## config.mk

```make
export PLATFORM = ihp-sg13g2
export DESIGN_NAME = fifo3_packer
export DESIGN_NICKNAME = d
export VERILOG_FILES = /design/src/rtl/fifo3_packer.sv
export SDC_FILE = /design/constraint.sdc
export NUM_CORES = 1
export LEC_CHECK = 0
export ABC_AREA = 1
export BUFFER_PORTS_ARGS = -buffer_cell sg13g2_buf_2
export CORE_MARGIN = 35
export CORE_UTILIZATION = 30
export CTS_BUF_LIST = sg13g2_buf_4
export CTS_CLUSTER_DIAMETER = 200
export DETAILED_ROUTE_END_ITERATION = 16
export GPL_TIMING_DRIVEN = 0
export SYNTH_ARGS = -nofsm -noshare
export SYNTH_HDL_FRONTEND = slang
export SYNTH_SLANG_ARGS = --single-unit
```

## constraint.sdc

```tcl
create_clock -name clk -period 2.95 [get_ports clk]
set_input_delay 0.59 -clock clk [delete_from_list [all_inputs] [get_ports clk]]
set_output_delay 0.59 -clock clk [all_outputs]
set_load 0.02 [all_outputs]
```

## src/rtl/fifo3_packer.sv

```systemverilog
// Serial byte stager feeding the three write lanes of the 3-way FIFO.
// Define PACKER_TIMEOUT_EN to hold partial groups for up to TIMEOUT cycles (or until flush).
module fifo3_packer #(
   parameter int DEPTH   = 6,
   parameter int TIMEOUT = 4
) (
   input  logic       clk,
   input  logic       reset,
   input  logic [7:0] in_data,
   input  logic       in_valid,
   output logic       in_ready,
   input  logic       flush,
   output logic [7:0] wr_data_0,
   output logic [7:0] wr_data_1,
   output logic [7:0] wr_data_2,
   output logic [2:0] wr_valid,
   input  logic [2:0] wr_able,
   output logic [3:0] count
);

   localparam logic [3:0] DEPTH_L = 4'(DEPTH);

`ifdef PACKER_TIMEOUT_EN
   localparam logic [3:0] TMO_LAST = 4'(TIMEOUT - 1);
   typedef enum logic [1:0] {S_IDLE, S_HOLD, S_SEND} state_t;
`else
   typedef enum logic [0:0] {S_IDLE, S_SEND} state_t;
`endif

   logic [7:0] r_mem [DEPTH];
   logic [3:0] r_head;
   logic [3:0] r_tail;
   logic [3:0] r_count;
   state_t     r_state;
   state_t     w_state_next;
   logic [2:0] w_valid;
   logic [2:0] w_hit;
   logic [1:0] w_acc;
   logic       w_push;
   logic [3:0] w_count_next;
   logic [3:0] w_idx1;
   logic [3:0] w_idx2;

`ifdef PACKER_TIMEOUT_EN
   logic [3:0] r_timer;
   logic [3:0] w_timer_next;
`else
   logic       w_unused_cfg;
   assign w_unused_cfg = flush | (TIMEOUT > 0);
`endif

   // acc never exceeds DEPTH (>=3), so one conditional subtract implements mod DEPTH
   function automatic logic [3:0] f_wrap(input logic [3:0] base, input logic [1:0] inc);
      logic [4:0] s;
      s = {1'b0, base} + {3'b000, inc};
      if (s >= {1'b0, DEPTH_L}) s = s - {1'b0, DEPTH_L};
      return s[3:0];
   endfunction

   assign in_ready     = (r_count != DEPTH_L);
   assign w_push       = in_valid && in_ready;
   assign w_idx1       = f_wrap(r_head, 2'd1);
   assign w_idx2       = f_wrap(r_head, 2'd2);
   assign wr_data_0    = r_mem[r_head];
   assign wr_data_1    = r_mem[w_idx1];
   assign wr_data_2    = r_mem[w_idx2];
   assign wr_valid     = w_valid;
   assign count        = r_count;
   assign w_hit        = wr_able & w_valid;
   assign w_count_next = r_count - {2'b00, w_acc} + {3'b000, w_push};

   always_comb begin
      w_valid = '0;
      if (r_state == S_SEND) begin
         if (r_count >= 4'd3)      w_valid = 3'b111;
         else if (r_count == 4'd2) w_valid = 3'b011;
         else if (r_count == 4'd1) w_valid = 3'b001;
      end
   end

   always_comb begin
      w_acc = 2'd0;
      if (w_hit[0]) begin
         w_acc = 2'd1;
         if (w_hit[1]) begin
            w_acc = 2'd2;
            if (w_hit[2]) w_acc = 2'd3;
         end
      end
   end

   always_comb begin
      w_state_next = r_state;
`ifdef PACKER_TIMEOUT_EN
      w_timer_next = r_timer;
`endif
      case (r_state)
         S_IDLE: begin
            if (w_push) begin
`ifdef PACKER_TIMEOUT_EN
               w_state_next = S_HOLD;
               w_timer_next = '0;
`else
               w_state_next = S_SEND;
`endif
            end
         end
`ifdef PACKER_TIMEOUT_EN
         S_HOLD: begin
            w_timer_next = r_timer + 4'd1;
            if (w_count_next >= 4'd3 || r_timer == TMO_LAST || flush) w_state_next = S_SEND;
         end
`endif
         S_SEND: begin
            if (w_count_next == '0) begin
               w_state_next = S_IDLE;
            end
`ifdef PACKER_TIMEOUT_EN
            else if (w_count_next < 4'd3 && w_acc != 2'd0) begin
               w_state_next = S_HOLD;
               w_timer_next = '0;
            end
`endif
         end
         default: w_state_next = S_IDLE;
      endcase
   end

   always_ff @(posedge clk or posedge reset) begin
      if (reset) begin
         r_head  <= '0;
         r_tail  <= '0;
         r_count <= '0;
         r_state <= S_IDLE;
`ifdef PACKER_TIMEOUT_EN
         r_timer <= '0;
`endif
      end else begin
         r_head  <= f_wrap(r_head, w_acc);
         if (w_push) r_tail <= f_wrap(r_tail, 2'd1);
         r_count <= w_count_next;
         r_state <= w_state_next;
`ifdef PACKER_TIMEOUT_EN
         r_timer <= w_timer_next;
`endif
      end
   end

   always_ff @(posedge clk) begin
      if (w_push) r_mem[r_tail] <= in_data;
   end

endmodule

```

==> summary by stage, run 1 <==
Setup path
STA classifies the critical path endpoint as a primary output. The largest fanout of any net on the critical path is 8. The number of cells on the worst reg-to-reg path is 12. Counting buffers and inverters, the worst setup path is 10 cells deep.

Following the worst setup path forward leads to its endpoint at wr_data_2[2]. The most critical setup path has its startpoint at r_head[1]. STA puts the critical path data arrival time at 1.90 ns. The signal on the critical path passes through buf_2, buf_1, inv_1, buf_1, a21oi_1, buf_2, buf_1, inv_1, o21ai_1, buf_2. The worst flop-to-flop path startpoint is count[1]. The worst register-to-register path has a setup slack of 1.37 ns. The slowest stage of the critical path belongs to the cell dfrbpq_1. The startpoint-to-endpoint class of the critical path is reg2out.

In this run the critical register-to-register path is captured at r_mem[4][6]. On the worst path, the slowest cell contributes a delay of 0.20 ns. The data required time of the critical path is 2.36 ns. On the critical path the largest part of the delay comes from buffers and inverters.

The kind of start point of the critical path is a flip-flop. The number of buffers and inverters on the critical path is 8.

Floorplanning
The number of tapcells is 0. The count of boundary I/O pins is 47. The width of the die is 220.9 um. The die covers 0.04880 sq mm. The die boundary height is 220.9 um. The number of rows created at floorplan is 39. The area inside the core boundary is 0.02222 sq mm. The effective utilization at floorplan is 0.3074.

Outcome
The flow ran to the end, but the final reports show violations. The checks that failed: fanout limit.

Timing
The total count of max-transition violations in the final report is 0. The setup total negative slack is 0 ns. The count of final setup violators is 0.

The share of the cycle needed by the critical path after routing is 0.8445. For the final database, setup skew stands at 0.006065 ns. The total count of hold-check failures in the final report is 0. The number of max-fanout violations in the final report came to 1. Setup repair after global routing left no endpoint under its margin. The remaining max-slew budget at the tightest pin is 0.8796. The routed design could run at a clock period as short as 2.491 ns. The slew at the pin with the worst max-slew slack is 0.3020 ns. Derived from the worst setup path, the maximum achievable clock frequency is 401.4 MHz.

Drt
The post-detailed-route DRC marker count is 0. The number of nets with antenna violations after routing is 0. Dividing the detail-routed wire length by the instance count gives 24.35 um. After the first detailed-routing iteration, the DRC count stood at 159. For this run, the detailed router's first-pass iteration total came to 4.

The detail-routed via count per cell is 5.627. The detailed router put a total of 7894 um of wire on Metal2. After detailed routing, the Metal3 layer carries 7594 um of wire. The total length of routed wires is 15950 um. For this block, the via count after detailed routing is 3686. The routed wire length on Metal4 is 422 um.

Flow run
Max-cap violations in this run came to 0.

Global route
The via count of the first global-routing pass came to 3701. The total overflow left after global routing is 0. The number of antenna violations at the first check in global routing is 0. The first global-routing pass estimated 24170 um of wire. In the global route stage, overall resource usage came out at 0.04368. Entering global routing, the biggest net connects 17 pins.

Clock tree
The total of cells resized after clock tree synthesis is 0. The later pin in the worst-skew pair is clocked with a latency of 0.28 ns. The H-tree generated during clock tree synthesis spans 4 levels. Buffers inserted to repair hold after CTS numbered 0.

The post-CTS repair timing setup buffer count is 0. For this design, the sink count on the clock tree is 61. The cell sitting at the root of the clock tree is a buf_4. The number of clock buffers inserted by TritonCTS is 17. The CTS tree is done. The buffer levels on the longest clock path is 2. The clock-pin slew of the registers on the worst-case setup and hold paths is 0.04 ns.

Synthesis
Of the total synthesized cell area, the portion taken by AND, OR, NAND and NOR gates is 0.2359. The number of cells produced by synthesis is 516. After synthesis, the netlist uses 29 different library cells. The synthesized cell area is 0.006831 sq mm. The complex-gate fraction of the synthesized area is 0.2167. The post-synthesis average cell area is 13.24 sq um. Of the synthesized area, sequential elements account for 0.4375. The parity-gate share of the synthesized area counting xor and xnor cells is 0.02125. Counting flops and latches in the post-synthesis netlist gives 61.

For this run, the number of Yosys warnings is 1. The combinational family with the most area after synthesis is simple AND/OR/NAND/NOR gates. After synthesis, the share of cell area in mux cells is 0.005312.

Min path
The min-delay analysis places its worst path in the category reg2reg.

Final layout
At the end of the flow, the number of nets in the layout was 669. In the final layout, the share of cells above drive strength 1 is 0.1557. The number of inserted diodes is 0.

The relative area change from synthesis to final layout is 17.69%.

Placed design
The count of port buffers added during placement is 45. The estimated wirelength of the detail-placed design is 13010 um. The final weighted congestion of routability-driven global placement is 0.5457.
[cells by family (layout without fill, tap and decap cells)]
logic type,Yosys count,count (layout)
mux,2,2
flops,61,61
compound gates,161,161
other cells,1,48
buf+inv,83,175
simple gates,198,198
xor+xnor,10,10
[metrics by stage]
| step | instances | utilization | instance area, sq um | worst slack [ns] | hold slack, ns |
|---|---|---|---|---|---|
| 2_1_floorplan | 563 | - | 7172 | 1.296 | 0.2577 |
| 3_3_place_gp | 608 | 0.3412 | 7581 | 0.9638 | 0.2781 |
| 3_5_place_dp | 635 | 0.3500 | 7777 | 0.7554 | 0.2786 |
| 4_1_cts | 655 | 0.3618 | 8040 | 0.4265 | 0.2905 |
| 5_1_grt | 655 | 0.3618 | 8040 | 0.2476 | 0.3023 |
| 6_report | 655 | 0.3618 | 8040 | 0.4586 | 0.2862 |
[layout make-up]
class                      count  area [sq um]
fill                        1512         14180
timing repair buffer          72         604.2
sequential                    61          2988
multi-input combinational    371          3273
clock buffer                  17         246.8
clock inverter                 3         16.33
tie                           48         348.4
inverter                      50         281.2
buffer                        33         281.2
[layout by cell type (no fill, tap or decap)]
master / instances
nand4_1: 5
nand3_1: 11
buf_1: 43
inv_1: 50
nand2_2: 9
dfrbpq_1: 61
buf_4: 19
tiehi: 48
buf_2: 60
and2_1: 2
a21oi_2: 1
nor2b_2: 3
xor2_1: 3
nor3_2: 1
o21ai_1: 112
inv_2: 2
nand2b_1: 13
nand3b_1: 1
nor2b_1: 9
a21oi_1: 42
nor2_2: 6
nor2_1: 27
nand2_1: 107
a221oi_1: 1
mux2_1: 2
a22oi_1: 5
inv_4: 1
xnor2_1: 7
nor3_1: 4
[cell usage after synthesis]
cell type	instances	area, sq um
a21oi_1	42	381.0
nand3_1	11	99.79
o21ai_1	112	1016
nand4_1	5	54.43
mux2_1	2	36.29
nand2b_1	13	117.9
dfrbpq_1	61	2988
buf_4	2	29.03
tiehi	1	7.258
nor2b_1	9	81.65
and2_1	2	18.14
nand2_1	107	776.6
nor3_1	4	36.29
nor3_2	1	16.33
xnor2_1	7	101.6
inv_2	2	14.52
inv_1	47	255.8
nor2_1	27	196.0
nor2_2	6	65.32
a221oi_1	1	14.52
a21oi_2	1	14.52
a22oi_1	5	54.24
buf_2	15	136.1
nor2b_2	3	38.10
nand2_2	9	97.98
xor2_1	3	43.55
nand3b_1	1	12.70
inv_4	1	10.89
buf_1	16	116.1
[worst min-delay path by stage]
stage | cells after the start | startpoint | end
6_report | 2 | r_tail[3] | r_tail[3]
5_1_grt | 2 | r_tail[3] | r_tail[3]
4_1_cts | 2 | r_tail[3] | r_tail[3]
3_5_place_dp | 2 | r_tail[3] | r_tail[3]
3_3_place_gp | 2 | r_tail[3] | r_tail[3]
2_1_floorplan | 2 | r_tail[3] | r_tail[3]
[flip-flops by register name, indices dropped and copies added (netlist names)]
signal / cells
r_mem: 48
r_tail: 4
count: 4
r_state: 1
r_head: 4
[metal layers]
layer,share of wire,up-vias,GRT usage
Metal3,0.48,83,0.07859
Metal4,0.026,5,0.0006227
Metal2,0.49,1636,0.09714
Metal5,0.0023,-,0
Metal1,-,1962,-
[tightest hold or removal path: stages (launching register included)]
cell	delay (ns)
dfrbpq_1	0.20
inv_1	0.04
a21oi_1	0.03
Power of run 1 is not shown: default switching activity piles up to over one toggle a cycle in this logic, so the estimate is an artifact.
==> run 2, diff against run 1 <==
ABC_AREA = 0   (was 1)
clock period = 2.2 ns   (was 2.95 ns; I/O delays follow)
==> summary by stage, run 2 <==
Synthesis
The sequential share of the synthesized area is 0.4276 (was 0.4375). The post-synthesis average cell area is 19.97 sq um (was 13.24 sq um). The yosys synthesis warning count came to 1 (unchanged).

The synthesized cell area is 0.006989 sq mm (was 0.006831 sq mm). The number of synthesized register bits is 61 (unchanged). The most instantiated library cell after synthesis is mux2_1 (was o21ai_1). The post-synthesis cell type with the largest combined area is dfrbpq_1 (unchanged).

The number of distinct library cells after synthesis is 32 (was 29). The leading register cell type out of synthesis is dfrbpq_1 (unchanged). The number of cells produced by synthesis is 350 (was 516).

The area fraction of the dominant cell type after synthesis is 0.4276 (was 0.4375). Main area contributors after synthesis: dfrbpq_1 43%, mux2_1 23%, mux4_1 8.7% (was dfrbpq_1 44%, o21ai_1 15%, nand2_1 11%). Most frequent cells after synthesis: 89 x mux2_1, 61 x dfrbpq_1, 19 x buf_1, 18 x a21oi_1, 18 x o21ai_1 (was 112 x o21ai_1, 107 x nand2_1, 61 x dfrbpq_1, 47 x inv_1, 42 x a21oi_1).

Min path
The worst hold-check path type is reg2reg (unchanged). The end point of the most critical hold path is r_tail[3] (unchanged). The startpoint of the tightest hold check path is r_tail[3] (unchanged). The depth of the worst hold-timing path came to 1 (was 2).

Drt
The routed wirelength normalized by instance count is 31.63 um (was 24.35 um). The post-detailed-route DRC marker count is 0 (unchanged). The total length of routed wires is 15180 um (was 15950 um).

The first-iteration detailed-routing DRC count is 186 (was 159). The number of nets with antenna violations after routing came to 0 (unchanged). The number of vias in the routed layout is 2984 (was 3686).

The detail-routed via count per cell is 6.217 (was 5.627). The count of TritonRoute iterations in the first routing pass was 4 (unchanged).

Floorplanning
The area inside the core boundary is 0.02243 sq mm (was 0.02222 sq mm). The width of the die is 222.6 um (was 220.9 um). The number of tapcells is 0 (unchanged).

The count of boundary I/O pins was 47 (unchanged). The effective utilization at floorplan is 0.3116 (was 0.3074). The number of rows created at floorplan is 39 (unchanged). The total die area came to 0.04957 sq mm (was 0.04880 sq mm). The die boundary height is 222.6 um (was 220.9 um).

Clock tree
The clock insertion delay at the later pin of the skew report is 0.29 ns (was 0.28 ns). The CTS tree is done (unchanged). The buffer levels on the longest clock path is 2 (unchanged).

The clock net sink count is 61 (unchanged). The clock-pin slew of the registers on the worst-case setup and hold paths is 0.04 ns (about the same). The number of levels the H-tree was split into is 4 (unchanged). The number of clock buffers inserted by TritonCTS is 17 (unchanged). The clock root buffer is buf_4 (unchanged).

Outcome
Violated checks: fanout limit (unchanged). Run status: finished, violations left (unchanged).

Setup path
Cell-by-cell trace of the critical path: buf_4, buf_8, buf_4, buf_1, buf_2, mux2_1, a22oi_1, o21ai_1, buf_2 (was buf_2, buf_1, inv_1, buf_1, a21oi_1, buf_2, buf_1, inv_1, o21ai_1, buf_2). The critical path depth is 9 (was 10). The cell family contributing the most delay on the critical path was buffers and inverters (unchanged). The data required time of the critical path is 1.76 ns (was 2.36 ns). The worst reg2reg path endpoint is r_mem[5][6] (was r_mem[4][6]). The worst path arrival time is 1.62 ns (was 1.90 ns). The largest fanout of any net on the critical path is 8 (unchanged). The minimum setup slack among reg-to-reg paths was 0.78 ns (was 1.37 ns). The worst-path cell with the longest stage delay is mux2_1 (was dfrbpq_1). The startpoint-to-endpoint class of the critical path is reg2out (unchanged). The category of the worst setup path capture point is a primary output (unchanged).

The kind of start point of the critical path is a flip-flop (unchanged). The number of cells on the worst reg-to-reg path is 7 (was 12). The worst flop-to-flop path startpoint is count[0] (was count[1]). The delay of the slowest critical-path stage was 0.21 ns (was 0.20 ns). The buffers plus inverters on the worst setup path is 6 (was 8).

Global route
The first-pass GRT wire length is 22910 um (was 24170 um). The busiest layer in global routing is Metal2 (unchanged). The number of antenna violations at the first check in global routing is 0 (unchanged). The pin count of the biggest net entering global routing is 17 (unchanged). The Metal2 global-route usage was 0.1066 (was 0.09714).

The global routing Metal4 resource utilization is 0.0005297 (was 0.0006227). The overflow left after global routing is 0 (unchanged). The via count of the first global-routing pass is 3137 (was 3701).

The global-route Metal3 utilization is 0.06528 (was 0.07859). The overall global routing resource usage came to 0.04204 (was 0.04368).

Timing
The slack of the critical path came to 0.1432 ns (was 0.4586 ns). The remaining max-slew budget at the tightest pin was 0.8681 (was 0.8796). The total count of max-transition violations in the final report came to 0 (unchanged). The setup total negative slack is 0 ns (unchanged).

The count of final setup violators is 0 (unchanged). The total count of hold-check failures in the final report is 0 (unchanged). The time the worst path needs with I/O delays and setup is 2.057 ns. Of the available clock period, the critical path in the final layout requires 0.9349.

Setup repair after global routing missed its margin: false (unchanged). The number of max-fanout violations in the final report is 1 (unchanged). The slew at the pin with the worst max-slew slack is 0.3306 ns (was 0.3020 ns).

The final clock skew came to 0.009713 ns (was 0.006065 ns). Based on the critical path, the design can be clocked at up to 486.2 MHz.

Final layout
The most common cell after layout, fill and taps aside is mux2_1 (was o21ai_1). The cell area after layout is 0.008214 sq mm (was 0.008040 sq mm). The flip-flop count of the largest register, all copies and words added is 48 (unchanged). Commonest cells after routing, fill and taps aside: 89 x mux2_1, 61 x dfrbpq_1, 53 x buf_2 (was 112 x o21ai_1, 107 x nand2_1, 61 x dfrbpq_1). The register containing the most flip-flops in the final layout is r_mem (unchanged). The relative area change from synthesis to final layout came to 17.52% (was 17.69%). The proportion of layout cells with a drive suffix above 1 is 0.1896 (was 0.1557).

The number of inserted diodes is 0 (unchanged). The number of cells in the finished layout apart from fillers came to 480 (was 655). The final layout net count was 494 (was 669).

Placed design
The estimated wirelength of the detail-placed design came to 11680 um (was 13010 um). The final weighted congestion of routability-driven global placement is 0.5097 (was 0.5457). The instance area after placement is 0.007845 sq mm (was 0.007777 sq mm). The total instance count after detailed placement is 457 (was 635). The count of port buffers added during placement came to 44 (was 45). The minimum setup slack after placement came to -0.1867 ns (was 0.7554 ns).

Flow run
The max-cap check violation count is 0 (unchanged).
run 2: changes by cell type in the layout (fill, tap and decap cells not counted), moves of 8 or more:
cell	before	now
inv_1	50	17
o21ai_1	112	18
mux4_1	0	16
nand2_1	107	7
buf_4	19	30
nand2b_1	13	5
mux2_1	2	89
nor2_1	27	15
buf_1	43	25
a21oi_1	42	18
and2_1	2	11
run 2: how the worst max path moves through the flow:
stage / from / endpoint
2_1_floorplan: r_head[2] / wr_data_2[4]
3_3_place_gp: r_head[2] / wr_data_2[4]
3_5_place_dp: r_head[0] / wr_data_1[6]
4_1_cts: r_head[0] / wr_data_1[6]
5_1_grt: r_head[0] / wr_data_2[7]
6_report: r_head[0] / wr_data_2[7]
run 2: worst reg2reg max path, stage by stage (launching register included):
cell	delay (ns)
dfrbpq_1	0.22
buf_1	0.11
buf_1	0.17
or2_1	0.13
and2_1	0.11
nand4_1	0.11
buf_1	0.26
mux2_1	0.19
run 2: repair_timing:
item | in CTS | in global routing
hold buffers | 0 | 0
endpoints found under the setup margin | 21 | 17
setup buffers | 3 | 0
endpoints found under the hold margin | 0 | 0
gates resized for setup | 11 | 8
pin swaps | 1 | 0
run 2: cell type report:
class	instances	area [sq um]
fillers	1422	14220
multi-input cells	241	3569
flip-flops and latches	61	2988
repair buffers	63	593.3
plain buffers	33	375.6
tie cells	48	348.4
clock buffers	17	246.8
inverters	14	76.20
clock inverters	3	16.33
run 2: per-layer routing:
metal	share of wire	wire, um
Metal3	0.43	6533
Metal2	0.55	8276
Metal4	0.025	372
Metal5	0	0
run 2: logic make-up (layout without fill, tap and decap cells):
| family | count (synthesis) | after routing | synth area share |
|---|---|---|---|
| AOI/OAI and AO/OA | 52 | 52 | 0.07499 |
| xor gates and xnor gates | 10 | 10 | 0.02077 |
| buffers and inverters | 47 | 130 | 0.06127 |
| DFF | 61 | 61 | 0.4276 |
| muxes | 105 | 105 | 0.3183 |
| other | 1 | 48 | 0.001038 |
| and+or+nand+nor | 74 | 74 | 0.09606 |
run 2: through the flow:
stage	hold slack (ns)	utilization
final	0.3082	0.3662
after global routing	0.3388	0.3662
after CTS	0.3114	0.3646
after detailed placement	0.2982	0.3498
after global placement	0.2923	0.3446
after floorplan	0.2789	-
Power of run 2 is left out for the same reason.
==> run 3, diff against run 2 <==
CORE_MARGIN = 25   (was 35)
CTS_BUF_LIST = not set   (was sg13g2_buf_4)
==> summary by stage, run 3 (synthesis gave the netlist of run 2 again) <==
Final layout
The flip-flop count of the largest register, all copies and words added is 48 (unchanged). The most common cell after layout, fill and taps aside is mux2_1 (unchanged). The cell area after layout is 0.008720 sq mm (was 0.008214 sq mm).

The final layout net count is 492 (was 494). The number of inserted diodes is 0 (unchanged). The register containing the most flip-flops in the final layout is r_mem (unchanged). The number of fillers in the final layout was 1382 (was 1422). The relative area change from synthesis to final layout was 24.77% (was 17.52%).

The proportion of layout cells with a drive suffix above 1 is 0.1883 (was 0.1896). Commonest cells after routing, fill and taps aside: 89 x mux2_1, 61 x dfrbpq_1, 50 x buf_2 (was 89 x mux2_1, 61 x dfrbpq_1, 53 x buf_2).

Global route
The via count of the first global-routing pass is 3146 (was 3137). The number of antenna violations at the first check in global routing came to 0 (unchanged). The overall global routing resource usage was 0.04727 (was 0.04204). The overflow left after global routing was 0 (unchanged).

The first-pass GRT wire length came to 22000 um (was 22910 um). The pin count of the biggest net entering global routing was 17 (unchanged).

Clock tree
The number of clock buffers inserted by TritonCTS was 17 (unchanged). The clock-pin slew of the registers on the worst-case setup and hold paths is 0.03 ns (was 0.04 ns). The clock net sink count is 61 (unchanged). The CTS tree is done (unchanged). The clock insertion delay at the later pin of the skew report is 0.30 ns (was 0.29 ns). The clock root buffer is buf_8 (was buf_4).

The number of levels the H-tree was split into is 4 (unchanged). The buffer levels on the longest clock path is 2 (unchanged).

Power
In this run the power density over the cells is 869.0 mW/mm^2. In this run the static leakage power is 918.5 nW. IR analysis of the VDD net gives a maximum drop of 11820 uV.

Outcome
Violated checks: fanout limit (unchanged). Run status: finished, violations left (unchanged).

Setup path
The kind of start point of the critical path is a flip-flop (unchanged). The category of the worst setup path capture point was a primary output (unchanged). The data required time of the critical path was 1.76 ns (about the same). The largest fanout of any net on the critical path came to 8 (unchanged). The worst path arrival time is 1.61 ns (was 1.62 ns). The startpoint-to-endpoint class of the critical path is reg2out (unchanged).

Placed design
The count of port buffers added during placement is 44 (unchanged). The estimated wirelength of the detail-placed design is 10640 um (was 11680 um). The instance area after placement is 0.007845 sq mm (unchanged).

The final weighted congestion of routability-driven global placement was 0.4759 (was 0.5097).

Drt
The total length of routed wires was 14490 um (was 15180 um). The routed wirelength normalized by instance count is 30.31 um (was 31.63 um). The number of vias in the routed layout was 2878 (was 2984). The first-iteration detailed-routing DRC count is 171 (was 186). The detail-routed via count per cell is 6.021 (was 6.217). The count of TritonRoute iterations in the first routing pass is 4 (unchanged). The post-detailed-route DRC marker count is 0 (unchanged). The number of nets with antenna violations after routing is 0 (unchanged).

Timing
The remaining max-slew budget at the tightest pin is 0.8626 (was 0.8681). The upper clock frequency limit came to 487.8 MHz (was 486.2 MHz). The final worst hold slack is 0.3036 ns (was 0.3082 ns). The final clock skew is 0.02219 ns (was 0.009713 ns). The total count of hold-check failures in the final report is 0 (unchanged). The count of final setup violators is 0 (unchanged).

The setup total negative slack was 0 ns (unchanged). The number of max-fanout violations in the final report is 1 (unchanged). The slew at the pin with the worst max-slew slack is 0.3445 ns (was 0.3306 ns). Setup repair after global routing missed its margin: false (unchanged). The time the worst path needs with I/O delays and setup is 2.050 ns (was 2.057 ns). The share of the cycle needed by the critical path after routing is 0.9318 (was 0.9349).

The total count of max-transition violations in the final report is 0 (unchanged).

Floorplanning
The number of tapcells is 0 (unchanged). The die boundary height is 202.6 um (was 222.6 um). The width of the die is 202.6 um (was 222.6 um). The number of rows created at floorplan is 39 (unchanged). The total die area is 0.04106 sq mm (was 0.04957 sq mm). The effective utilization at floorplan was 0.3116 (unchanged). The count of boundary I/O pins is 47 (unchanged). The area inside the core boundary came to 0.02243 sq mm (unchanged).

Min path
The worst hold-check path type is reg2reg (unchanged).

Flow run
The max-cap check violation count is 0 (unchanged).
## run 3: cell types whose count changed in the layout (fill, tap and decap cells not counted)
cell	change
buf_2	-3
buf_16	+16
buf_4	-16
buf_1	-1
buf_8	+2
## run 3: where the power goes
part           internal, mW  total (mW)  switching [mW]
Sequential             2.25        2.52           0.267
Combinational          1.89        3.56            1.67
Clock                  1.09        1.50           0.406
## run 3: final timing paths
path	slack [ns]	cells past startpoint	startpoint	end
max	0.15	9	r_head[2]	wr_data_1[4]
min	0.30	1	r_tail[3]	r_tail[3]
max reg2reg	0.70	9	count[1]	r_mem[3][4]
min reg2reg	0.30	1	r_tail[3]	r_tail[3]
max in group asynchronous	1.37	4	reset	r_head[0]
min in group asynchronous	0.54	3	reset	count[0]
## run 3: metal layers
layer | global-route usage | vias to the layer above | wire length, um
Metal5 | 0 | - | 22
Metal2 | 0.1203 | 1295 | 8097
Metal1 | - | 1531 | -
Metal3 | 0.07376 | 49 | 6081
Metal4 | 0 | 3 | 285
## run 3: area by class of cell
class / instances / area, sq um / share of cell area
clock inverters: 3 / 16.33 / 0.001873
multi-input cells: 241 / 3569 / 0.4093
repair buffers: 61 / 596.9 / 0.06846
tie cells: 48 / 348.4 / 0.03995
clock buffers: 17 / 749.3 / 0.08593
flip-flops and latches: 61 / 2988 / 0.3427
plain buffers: 33 / 375.6 / 0.04307
inverters: 14 / 76.20 / 0.008739
## run 3: timing repair
item	CTS	global route
hold buffers	0	0
pin swaps	1	1
endpoints found under the setup margin	22	14
setup buffers	1	0
gates resized for setup	14	8
cloned	0	0
## run 3: metrics by stage
step             util  total power [mW]  setup slack (ns)  cells
4_1_cts        0.3868             7.613           0.01132    478
3_5_place_dp   0.3498             6.028           -0.2383    457
5_1_grt        0.3887             7.990           0.01682    478
2_1_floorplan       -             4.951            0.6198    397
3_3_place_gp   0.3446             5.907            0.3176    441
6_report       0.3887             7.577            0.1500    478
## run 3: worst max-delay path: stages (launching register included)
cell and delay (ns):
dfrbpq_1 0.17, buf_4 0.09, buf_2 0.12, inv_1 0.05, buf_1 0.11, buf_4 0.13
a22oi_1 0.10, buf_2 0.21, mux2_1 0.22, buf_2 0.11
Note: power is estimated with default switching activity, not from simulation.
